<file path="src/rtl/gb_cpu_common_pkg.sv">
// Shared Game Boy CPU definitions: interrupt bit map, IE address, IRQ vector type.
// Latency: n/a (types and constants only).
// Backpressure: n/a.
package gb_cpu_common_pkg;

  // Interrupt source bit positions inside IE/IF
  localparam int unsigned IRQ_VBLANK = 0;
  localparam int unsigned IRQ_STAT   = 1;
  localparam int unsigned IRQ_TIMER  = 2;
  localparam int unsigned IRQ_SERIAL = 3;
  localparam int unsigned IRQ_JOYPAD = 4;

  // Interrupt-enable register lives at the very top of the address map
  localparam logic [15:0] IE_ADDR = 16'hFFFF;

  // Last valid HRAM address; HRAM never reaches IE_ADDR
  localparam logic [15:0] HRAM_LAST = 16'hFFFE;

  // One bit per interrupt source
  typedef logic [IRQ_JOYPAD:0] irq_vec_t;

  // Which register/storage an address decodes to
  typedef enum logic [1:0] {
    TGT_NONE = 2'd0,
    TGT_HRAM = 2'd1,
    TGT_IE   = 2'd2,
    TGT_IF   = 2'd3
  } tgt_e;

endpackage

</file>
<file path="src/rtl/gb_cpu_hram.sv">
// 127x8 high RAM: synchronous write, combinational read, not reset.
// Latency: read 0 cycles (combinational), write lands at the rising edge.
// Backpressure: none; accepts one access every cycle.
module gb_cpu_hram (
  input  logic       clk,
  input  logic       we_i,
  input  logic [6:0] addr_i,
  input  logic [7:0] wdata_i,
  output logic [7:0] rdata_o
);

  logic [7:0] mem_q [0:126];

  // Index 127 has no storage behind it; return open-bus value
  assign rdata_o = (addr_i == 7'd127) ? 8'hFF : mem_q[addr_i];

  // Byte write; contents deliberately survive reset
  always_ff @(posedge clk) begin
    if (we_i && (addr_i != 7'd127)) begin
      mem_q[addr_i] <= wdata_i;
    end
  end

endmodule

</file>
<file path="src/rtl/gb_cpu_hram_responder.sv">
// Bus responder for HRAM, IE and IF: address decode, interrupt flag logic, registered read port.
// Latency: read data and rdata_valid one cycle after an accepted read; writes land at the edge.
// Backpressure: none; a read or write can be accepted every cycle at full rate.
module gb_cpu_hram_responder
  import gb_cpu_common_pkg::*;
#(
  parameter logic [15:0] HRAM_BASE = 16'hFF80,
  parameter logic [15:0] IF_ADDR   = 16'hFF0F
) (
  input  logic        clk,
  input  logic        reset,
  input  logic [15:0] addr,
  input  logic        rd_en,
  input  logic        wr_en,
  input  logic [7:0]  wdata,
  input  irq_vec_t    irq_req,
  input  irq_vec_t    irq_ack,
  output logic        hit,
  output logic [7:0]  rdata,
  output logic        rdata_valid,
  output logic [7:0]  ie_out,
  output irq_vec_t    if_out,
  output logic        irq_pending
);

  tgt_e        tgt;
  logic [15:0] hram_off;
  logic        hram_sel;
  logic        rd_acc;
  logic        wr_acc;
  logic [7:0]  hram_rdata;
  logic [7:0]  rd_mux;

  logic [7:0]  ie_q, ie_d;
  irq_vec_t    if_q, if_d;
  logic [7:0]  rdata_q, rdata_d;
  logic        rvld_q, rvld_d;

  // Offset wraps for addresses below the base, so the range test also checks ordering
  assign hram_off = addr - HRAM_BASE;
  assign hram_sel = (addr >= HRAM_BASE) && (addr <= HRAM_LAST) &&
                    (hram_off[15:7] == 9'd0) && (hram_off[6:0] != 7'h7F);

  // Address decode; IE and IF win over HRAM so IE can never alias into storage
  always_comb begin
    tgt = TGT_NONE;
    if (addr == IE_ADDR) begin
      tgt = TGT_IE;
    end else if (addr == IF_ADDR) begin
      tgt = TGT_IF;
    end else if (hram_sel) begin
      tgt = TGT_HRAM;
    end
  end

  assign hit    = (tgt != TGT_NONE);
  assign rd_acc = rd_en && hit;
  assign wr_acc = wr_en && hit;

  // Writes are suppressed during reset so HRAM holds its pre-reset contents
  gb_cpu_hram u_hram (
    .clk     (clk),
    .we_i    (wr_acc && (tgt == TGT_HRAM) && !reset),
    .addr_i  (hram_off[6:0]),
    .wdata_i (wdata),
    .rdata_o (hram_rdata)
  );

  // Read source select; unimplemented IF bits read back as ones
  always_comb begin
    rd_mux = hram_rdata;
    case (tgt)
      TGT_IE:  rd_mux = ie_q;
      TGT_IF:  rd_mux = {3'b111, if_q};
      default: rd_mux = hram_rdata;
    endcase
  end

  // Next-state for IE/IF and the read stage; IF priority is set > ack > write > hold
  always_comb begin
    ie_d = ie_q;
    if (wr_acc && (tgt == TGT_IE)) begin
      ie_d = wdata;
    end
    if_d = if_q;
    if (wr_acc && (tgt == TGT_IF)) begin
      if_d = wdata[4:0];
    end
    if_d = irq_req | (~irq_ack & if_d);
    rdata_d = rd_acc ? rd_mux : rdata_q;
    rvld_d  = rd_acc;
  end

  // Register update; reset overrides every strobe and interrupt request
  always_ff @(posedge clk) begin
    if (reset) begin
      ie_q    <= 8'h00;
      if_q    <= '0;
      rdata_q <= 8'hFF;
      rvld_q  <= 1'b0;
    end else begin
      ie_q    <= ie_d;
      if_q    <= if_d;
      rdata_q <= rdata_d;
      rvld_q  <= rvld_d;
    end
  end

  assign rdata       = rdata_q;
  assign rdata_valid = rvld_q;
  assign ie_out      = ie_q;
  assign if_out      = if_q;
  assign irq_pending = |(ie_q[4:0] & if_q);

endmodule

</file>
<file path="config.mk">
export PLATFORM = asap7
export DESIGN_NAME = gb_cpu_hram_responder
export DESIGN_NICKNAME = d
export VERILOG_FILES = /design/src/rtl/gb_cpu_common_pkg.sv /design/src/rtl/gb_cpu_hram.sv /design/src/rtl/gb_cpu_hram_responder.sv
export SDC_FILE = /design/constraint.sdc
export NUM_CORES = 1
export LEC_CHECK = 0
export ABC_AREA = 1
export ABC_CLOCK_PERIOD_IN_PS = 240
export BUFFER_PORTS_ARGS = -buffer_cell BUFx2_ASAP7_75t_R
export CELL_PAD_IN_SITES_DETAIL_PLACEMENT = 1
export CELL_PAD_IN_SITES_GLOBAL_PLACEMENT = 1
export CORE_UTILIZATION = 40
export CORNER = BC
export CTS_CLUSTER_SIZE = 16
export DETAILED_ROUTE_END_ITERATION = 16
export HOLD_SLACK_MARGIN = 6.0
export PLACE_DENSITY = 0.71
export SYNTH_ARGS = -nofsm -noshare
export SYNTH_HDL_FRONTEND = slang
export SYNTH_SLANG_ARGS = --single-unit
</file>
<file path="constraint.sdc">
# times in ps, capacitances in fF
create_clock -name clk -period 240 [get_ports clk]
set_clock_uncertainty 10 [all_clocks]
set_input_delay 12 -clock clk [delete_from_list [all_inputs] [get_ports clk]]
set_output_delay 12 -clock clk [all_outputs]
set_load 0.5 [all_outputs]
</file>
# After elaboration in Yosys (flattened, before gate mapping)

Memory sizes are Yosys's and may differ from the RTL's.
Cells that the tools add are included.

Flip-flop bits (word level): 22
Logic and storage cells: 41
Output and inout port bits: 24
RAM bits: 1016
Memories: 1
Bits of input ports: 38

Muxes and demuxes: 8
Reduce and logical (&&, ||, !) cells: 14
Bitwise operators: 4
Order comparisons: 2
Equality and inequality tests: 7
$add $sub $neg: 1

Memory list:

| name         | words | bits a word | read ports | clocked after memory_dff | wr ports | RTL line          | RTL |
|---|---|---|---|---|---|---|---|
| u_hram.mem_q | 127   | 8           | 1          | 0                        | 1        | gb_cpu_hram.sv:12 | `logic [7:0] mem_q [0:126];` |

Operator list:

| operator               | count |
|---|---|
| $eq 16x16->1 const B   | 2 |
| $ge 16x16->1 const B   | 1 |
| $le 16x16->1 const B   | 1 |
| $pmux 8 s2             | 1 |
| $sub 16x16->16 const B | 1 |
| $and 5x5->5            | 2 |
| $logic_and 1x1->1      | 10 |
| $logic_not 9->1        | 1 |
| $mux 8                 | 1 |
| $eq 7x7->1 const B     | 1 |
| $ne 7x7->1 const B     | 1 |
| $mux 5                 | 1 |
| $not 5->5              | 1 |
| $or 5x5->5             | 1 |
| $reduce_or 5->1        | 1 |
| $eq 2x2->1 const B     | 2 |
| $mux 2                 | 2 |
| $mux 1                 | 3 |
| $eq 2x1->1 const B     | 1 |
| $reduce_bool 2->1      | 1 |
| $logic_not 1->1        | 1 |

# Depth between registers and ports, before layout

Gate-level depths: netlist (run 1).

Word-level depth: 14
Mapped depth: 15
Mapped depth without buffers: 12

# By module

Synthesis (run 1) repeated with hierarchy kept, for this count alone.

Cell total of the unflattened synthesis: 5852
Area total of the unflattened synthesis: 753.932 µm²

Modules (own cells, without submodules):

| module                | sequential area each (µm²) | area each (µm²) | times used | cells an instance |
|---|---|---|---|---|
| gb_cpu_hram           | 296.266                    | 730.633         | 1          | 5658 |
| gb_cpu_hram_responder | 6.415                      | 23.299          | 1          | 194 |

# Worst setup path after synthesis (run 1)

OpenSTA, ideal clock, no wires.

Path kind: input-to-reg
Start: in addr[2]
End: mem u_hram.mem_q[85][7]
Data required time: 216.2 ps
Stages: 14
Arrival time: 246.1 ps
Path buffers: 5
Library setup time: 13.8 ps
Slack: -29.9 ps
Cell sequence: BUFx4f -> NAND2x2 -> BUFx3 -> OR4x1 -> OAI21x1 -> NOR3x2 -> NAND2x2 -> INVx4 -> BUFx12f -> NAND2x2 -> BUFx3 -> BUFx3 -> OAI21x1 -> OAI21x1

Longest elaborated chain between the ends: 14
Elaborated cells on any way between the ends: 21
Classes of those cells: add/sub: 1; order compare: 2; eq/ne: 4; mux: 5; reduce/logical: 9

Ends and longest elaborated chain:

| element                                                     | RTL line                                                 | RTL |
|---|---|---|
| start: declaration                                          | gb_cpu_hram_responder.sv:12                              | `input logic [15:0] addr,` |
| $sub 16x16->16 (tied with other cells)                      | gb_cpu_hram_responder.sv:40                              | `assign hram_off = addr - HRAM_BASE;` |
| $logic_not 9->1 / $logic_and 1x1->1 (equally long branches) | gb_cpu_hram_responder.sv:42, gb_cpu_hram_responder.sv:41 |  |
| $logic_and 1x1->1                                           | gb_cpu_hram_responder.sv:41                              | `assign hram_sel = (addr >= HRAM_BASE) && (addr <= HRAM_LAST) &&` |
| $logic_and 1x1->1                                           | gb_cpu_hram_responder.sv:42                              | `(hram_off[15:7] == 9'd0) && (hram_off[6:0] != 7'h7F);` |
| $mux 1                                                      | gb_cpu_hram_responder.sv:51                              | `end else if (hram_sel) begin` |
| $mux 2                                                      | gb_cpu_hram_responder.sv:49                              | `end else if (addr == IF_ADDR) begin` |
| $mux 2                                                      | gb_cpu_hram_responder.sv:47                              | `if (addr == IE_ADDR) begin` |
| $reduce_bool 2->1                                           | gb_cpu_hram_responder.sv:56                              | `assign hit = (tgt != TGT_NONE);` |
| $logic_and 1x1->1                                           | gb_cpu_hram_responder.sv:58                              | `assign wr_acc = wr_en && hit;` |
| $logic_and 1x1->1 (2 in a row)                              | gb_cpu_hram_responder.sv:63                              | `.we_i (wr_acc && (tgt == TGT_HRAM) && !reset),` |
| $logic_and 1x1->1                                           | gb_cpu_hram.sv:19                                        | `if (we_i && (addr_i != 7'd127)) begin` |
| $mux 1                                                      | gb_cpu_hram.sv:19                                        |  |
| $mux 1 (not written as such)                                | gb_cpu_hram.sv:20                                        | `mem_q[addr_i] <= wdata_i;` |
| end: declaration                                            | gb_cpu_hram.sv:12                                        |  |

Parallel ways exist; a longest one is shown, timed or not.

# Final worst setup path (run 1)

Start: in addr[6]
End: mem u_hram.mem_q[51][5]

Same word-level chain as after synthesis.

==> results of run 1 <==
## metal layers
| layer | GRT usage | vias to the layer above | part of all wire |
|---|---|---|---|
| M7 | 0.000632 | - | 0.00058 |
| M6 | 0 | 2 | 0.00013 |
| M5 | 0.0230 | 6 | 0.027 |
| M4 | 0.0197 | 339 | 0.084 |
| M3 | 0.270 | 3035 | 0.51 |
| M2 | 0.289 | 36100 | 0.38 |
| M1 | - | 22800 | - |
## cell type report
| type | instances | area, um^2 |
|---|---|---|
| fillers | 12900 | 1130 |
| multi-input cells | 4224 | 450 |
| flip-flops and latches | 1038 | 303 |
| repair buffers | 1001 | 103 |
| inverters | 783 | 34.9 |
| clock buffers | 79 | 33.2 |
| well taps | 421 | 12.3 |
| clock inverters | 1 | 0.379 |
## synth_stat cells (20+ instances only)
| cell type | number |
|---|---|
| OAI21x1 | 1646 |
| AND4x1 | 99 |
| NAND3x1 | 101 |
| AND2x2 | 123 |
| NOR2x1 | 549 |
| BUFx3 | 87 |
| AOI211x1 | 91 |
| AOI21x1 | 178 |
| BUFx2 | 505 |
| AO21x1 | 363 |
| INVx1 | 779 |
| NAND2x1 | 547 |
| OR4x1 | 147 |
| OA21x2 | 268 |
| BUFx4 | 23 |
| NAND2x2 | 20 |
| AND3x1 | 39 |
| DFFHQNx1 | 1038 |
## power breakdown
part           total, mW  internal (mW)  switching [mW]  leakage, nW
clock network       6.67           4.18            2.49         34.7
registers           6.53           6.53         0.00337          158
logic               1.47          0.503           0.968          475
total               14.7           11.2            3.46          668
## cells by family after synthesis
family,after synthesis
AO/OA/AOI/OAI,2568
buffers and inverters,1416
flip-flops,1038
AND/OR/NAND/NOR,1656
## worst max-delay path, stage by stage
cell and delay (ps):
BUFx2 11, BUFx2 14, BUFx2 15, AND2x2 17, BUFx3 17, AND2x4 19
NAND2x2 14, OAI21x1 17, NOR3x2 13, NAND2x2 11, INVx4 12, BUFx6f 16
NAND2x2 9, BUFx6f 18, BUFx12f 24, OAI21x1 12, OAI21x1 9, BUFx2 16
## path summary, 6_finish.rpt
kind	to	cells after the start
setup / recovery	u_hram.mem_q[51][5]	18
hold / removal	u_hram.mem_q[121][7]	7
setup reg to reg	rdata[6]	10
hold reg to reg	u_hram.mem_q[33][6]	1
## metrics by stage
step	hold WS (ps)	utilization	cells	cell area [um^2]	TNS, ps
after floorplan	2.77	-	6678	838	-20068
after global placement	18.9	0.431	7307	891	-31466
after detailed placement	19.0	0.431	7307	891	-31950
after CTS	6.23	0.452	7542	936	0
after global routing	17.7	0.453	7547	937	0
final	23.0	0.453	7547	937	-0.853
## state kept, by name (all words and copies together), names as in the netlist
signal / flops
u_hram.mem_q: 1016
ie_out: 8
rdata: 8
if_out: 5
rdata_valid: 1
## cells in the final DEF (no fill, tap or decap), types with 91 or more instances in the layout
master and n:
AOI211x1 91, NAND3x1 97, OA21x2 268, DFFHQNx1 1038, BUFx3 463, BUFx6f 321, AOI21x1 178, INVx1 757
AND2x2 122, OAI21x1 1646, AND4x1 99, AO21x1 363, BUFx2 214, NOR2x1 545, NAND2x1 543, OR4x1 146
## timing repair
action / in CTS / in global routing
setup buffers: 0 / 5
hold buffers: 155 / 0
endpoints found under the hold margin: 848 / 0
gates resized for setup: 0 / 5
endpoints found under the setup margin: 0 / 27
==> results.py, run 1 <==
metrics = {
    "yosys": {
        "avgSynthCellArea_um2": 0.125,
        "synthAdderAreaFrac": 0,
        "postSynth.asyncResetShare": 0,
        "synth-seq-area-share": 0.363,
        "synth_seq_cells": 1038,
        "synth-compound-area-share": 0.348,
        "yosysUniqueCellTypes": 35,
        "synth_comb_area_leader": "compound AO/OA/AOI/OAI gates",
        "ys.flop_type": "DFFHQNx1",
        "syn_area_um2": 835,
        "syn_nets": 6716,
        "synth_area_leaders": "DFFHQNx1, OAI21x1, NOR2x1",
        "synth_top_cell_by_area": "DFFHQNx1",
        "syn_inst": 6678,
        "synth_xor_xnor_area_share": 0,
        "synth_warnings": 1,
        "yosysTopAreaCellShare": 0.363,
        "synth-simple-area-share": 0.189,
    },
    "placement": {
        "pre_cts_ws_ps": -48.1,
        "portBuffers": 61,
        "gp_congestion": 0.595,
        "hpwl_um": 17100,
    },
    "worst_setup_path": {
        "critical_path_class": "in2reg",
        "cp-end-kind": "register",
        "crit_required_ps": 299,
        "cp_max_fo": 10,
        "critPathLaunch": "addr[6]",
        "reg2reg_from": "u_hram.mem_q[20][6]",
        "startpoint_type": "input pin",
        "cp.arrival_ps": 300,
        "ff2ff_setup_slack_ps": 27,
    },
    "floorplanning": {
        "ios": 62,
        "rows": 168,
        "die_y_um": 47.7,
        "die_w_um": 47.7,
        "die_area_um2": 2270,
        "initial_utilization": 0.403,
        "core_um2": 2070,
    },
    "routing": {
        "drt_iter0_drc": 821,
        "wl_m2_um": 9010,
        "wl_per_cell_um": 3.18,
        "m3_length_um": 12300,
        "antenna_left": 0,
        "drc": 0,
        "drt-vias-per-instance": 8.26,
        "routed-wl-m4_um": 2000,
        "wl_um": 24000,
        "drtPass1Iterations": 4,
        "vias": 62400,
    },
    "power": {
        "peakVddDrop_mv": 7.94,
        "p_per_area_nw_per_um2": 15700,
        "p_leak_nw": 668,
        "finalPower_mw": 14.7,
    },
    "timing": {
        "max_freq_ghz": 4.15,
        "finalCriticalPeriod_ps": 241,
        "setup-violations-final": 1,
        "slew_headroom": 0.517,
        "slew_violations": 0,
        "worst_pin_slew_ps": 155,
        "finalHoldViolCount": 0,
        "min_period_over_period": 1.00,
        "final.setup.worst_slack_ps": -0.853,
        "grt_setup_unrepaired": "no",
    },
    "status": {
        "outcome": "finished with violations",
        "violations": "setup timing",
    },
    "clocking": {
        "clk_latency_ps": 81,
        "cts-root-buf": "BUFx16f",
        "cts_sinks": 1038,
        "cts.clk_slew.worst_paths_ps": 12,
        "numCtsBuffers": 74,
        "clk_path_buf_depth": 3,
        "h-tree-depth": 3,
        "cts_tree": "done",
    },
    "min_path": {
        "hold_path.class": "in2reg",
        "hp-start": "addr[3]",
    },
    "global_routing": {
        "grt_start_max_net_pins": 58,
        "grt_overflow": 0,
        "grt_usage": 0.125,
        "grt_pass1_vias": 57100,
        "grt_pass1_wl_um": 35000,
    },
    "finish": {
        "num_antenna_cells": 0,
        "final_nets": 7160,
        "syn_to_final_growth_pct": 12.2,
        "drive_gt1_frac": 0.220,
    },
    "run": {
        "max_cap_violations": 0,
    },
}
Power figures use the tool's default switching activity.
==> inputs of run 2 (changes only) <==
--- a/config.mk
+++ b/config.mk
@@ -18,4 +18,6 @@
 export PLACE_DENSITY = 0.71
 export SYNTH_ARGS = -nofsm -noshare
 export SYNTH_HDL_FRONTEND = slang
+export SYNTH_HIERARCHICAL = 1
+export SYNTH_MINIMUM_KEEP_SIZE = 0
 export SYNTH_SLANG_ARGS = --single-unit
==> run 2 against run 1 <==
Against the previous run: the flow still finishes with violations (setup timing); non-clock buffer count fell by 178; via count is 18% lower; count of clock-buffer cells in the layout shrank 2; synthesized cell count down 12%; first-iteration DRC count grew 6.7%; utilization increased by 0.28 points; sequential share of layout area up 3.2 points; area after synthesis is 9.7% lower; die area fell by 9.3%; design area shrank 8.9%; clock power is 2% lower; power down 1.2%.
==> results.py, run 2 <==
metrics = {
    "worst_setup_path": {
        "startpoint_type": "input pin",
        "critical_path_class": "in2reg",
        "crit_required_ps": 297,
        "cp_max_fo": 11,
        "cp-end-kind": "register",
        "cp.arrival_ps": 298,
    },
    "yosys": {
        "synth-seq-area-share": 0.401,
        "yosysTopAreaCellShare": 0.401,
        "syn_area_um2": 754,
        "synth_warnings": 33,
        "syn_inst": 5852,
        "yosysUniqueCellTypes": 31,
        "synth.most_common_cell": "NOR2x1",
        "synth_area_leaders": "DFFHQNx1, NOR2x1, AO21x1",
        "synthTopCellsByCount": "NOR2x1, DFFHQNx1, AO21x1",
        "avgSynthCellArea_um2": 0.129,
        "synth_top_cell_by_area": "DFFHQNx1",
        "ys.flop_type": "DFFHQNx1",
        "syn_nets": 5890,
        "postSynth.asyncResetShare": 0,
        "synth_seq_cells": 1038,
    },
    "global_routing": {
        "grt_pass1_vias": 47600,
        "grt_overflow": 0,
        "grt_pass1_wl_um": 27900,
        "grt_usage": 0.108,
        "grt_start_max_net_pins": 37,
    },
    "timing": {
        "grt_setup_unrepaired": "yes",
        "finalHoldViolCount": 0,
        "slew_violations": 0,
        "hold_ws_ps": 22.8,
        "max_freq_ghz": 4.15,
        "slew_headroom": 0.505,
        "finalSetupTns_ps": -8.33,
        "min_period_over_period": 1.01,
        "worst_pin_slew_ps": 158,
        "final.setup.worst_slack_ps": -1.25,
        "setup-violations-final": 17,
        "finalCriticalPeriod_ps": 241,
    },
    "routing": {
        "wl_um": 18900,
        "drc": 0,
        "drt-vias-per-instance": 7.60,
        "drt_iter0_drc": 876,
        "vias": 51000,
        "antenna_left": 0,
        "wl_per_cell_um": 2.82,
        "m3_length_um": 9530,
        "wl_m2_um": 7850,
        "drtPass1Iterations": 4,
        "routed-wl-m4_um": 1190,
    },
    "finish": {
        "final_nets": 6339,
        "final_common_cell": "NOR2x1",
        "num_antenna_cells": 0,
        "multiInputGateArea_um2": 413,
        "fin_util": 0.455,
        "stdcell_area_um2": 853,
        "largest_register": "u_hram/mem_q",
        "syn_to_final_growth_pct": 13.1,
        "largest_reg_flops": 1016,
        "final_cell_mix": "NOR2x1, DFFHQNx1, AO21x1, NAND2x1, OA21x2",
        "drive_gt1_frac": 0.239,
        "register_area_um2": 303,
        "n_fill_cell": 11500,
        "instances_no_fill": 6709,
    },
    "min_path": {
        "hold_path.class": "in2reg",
    },
    "power": {
        "peakVddDrop_mv": 10.4,
        "p_leak_nw": 576,
        "p_per_area_nw_per_um2": 17000,
        "finalPower_mw": 14.5,
    },
    "clocking": {
        "numCtsBuffers": 74,
        "clk_latency_ps": 80,
        "cts-root-buf": "BUFx16f",
        "cts_tree": "done",
        "cts.clk_slew.worst_paths_ps": 11,
        "h-tree-depth": 3,
        "clk_path_buf_depth": 3,
        "cts_sinks": 1038,
    },
    "placement": {
        "portBuffers": 61,
        "hpwl_um": 13200,
        "placed_area_um2": 807,
        "gp_congestion": 0.602,
        "pre_cts_ws_ps": -41.7,
        "dp_cells": 6455,
    },
    "floorplanning": {
        "die_area_um2": 2060,
        "die_w_um": 45.4,
        "core_um2": 1870,
        "initial_utilization": 0.402,
        "rows": 160,
        "ios": 62,
        "die_y_um": 45.4,
    },
    "status": {
        "violations": "setup timing",
        "outcome": "finished with violations",
    },
    "run": {
        "max_cap_violations": 0,
    },
}
run 2: where the power goes:
part / internal (mW) / total (mW) / switching (mW) / leakage, nW
logic: 0.547 / 1.45 / 0.904 / 412
clock network: 4.04 / 6.52 / 2.48 / 34.1
registers: 6.51 / 6.52 / 0.00370 / 130
run 2: final timing paths:
| path | startpoint | endpoint | slack (ps) | depth (start not counted) |
|---|---|---|---|---|
| setup / recovery | addr[15] | u_hram/mem_q[112][7] | -1 | 18 |
| hold / removal | wdata[7] | u_hram/mem_q[120][7] | 23 | 7 |
| setup reg to reg | u_hram/mem_q[103][2] | rdata[2] | 8 | 13 |
| hold reg to reg | ie_out[3] | ie_out[3] | 34 | 1 |
run 2: cell families after synthesis:
kind of cell           share of synthesized area
AO/OA/AOI/OAI                              0.240
flip-flops                                 0.401
buffers and inverters                     0.0534
AND/OR/NAND/NOR                            0.305
run 2: layer usage:
metal,vias up,track usage,part of all wire
M7,-,0,0
M1,19900,-,-
M3,1793,0.230,0.50
M4,197,0.0181,0.063
M5,0,0.0140,0.017
M6,0,0,0
M2,29100,0.260,0.42
run 2: area by class of cell:
type                       instances  share of cell area
tap                              401              0.0137
inverter                         126             0.00694
sequential                      1038               0.355
multi-input combinational       4238               0.485
timing repair buffer             823               0.101
clock inverter                     6             0.00157
clock buffer                      77              0.0374
run 2: critical path, cell delays in order:
cell,delay (ps)
BUFx2,10
BUFx2,12
BUFx2,14
NAND2x2,5
BUFx2,15
NOR2x2,7
BUFx2,17
NAND2x2,6
BUFx2,16
NOR2x2,11
AND4x2,31
AND3x2,39
NAND2x2,12
BUFx6f,22
NOR2x2,12
BUFx6f,16
NOR2x1,9
AO21x1,16
run 2: timing repair:
action / in CTS / in global routing
hold endpoints to repair: 1016 / 0
hold buffers: 162 / 0
gates cloned: 0 / 2
setup buffers: 0 / 7
pin swaps: 0 / 4
gates resized for setup: 1 / 0
endpoints found under the setup margin: 1 / 48
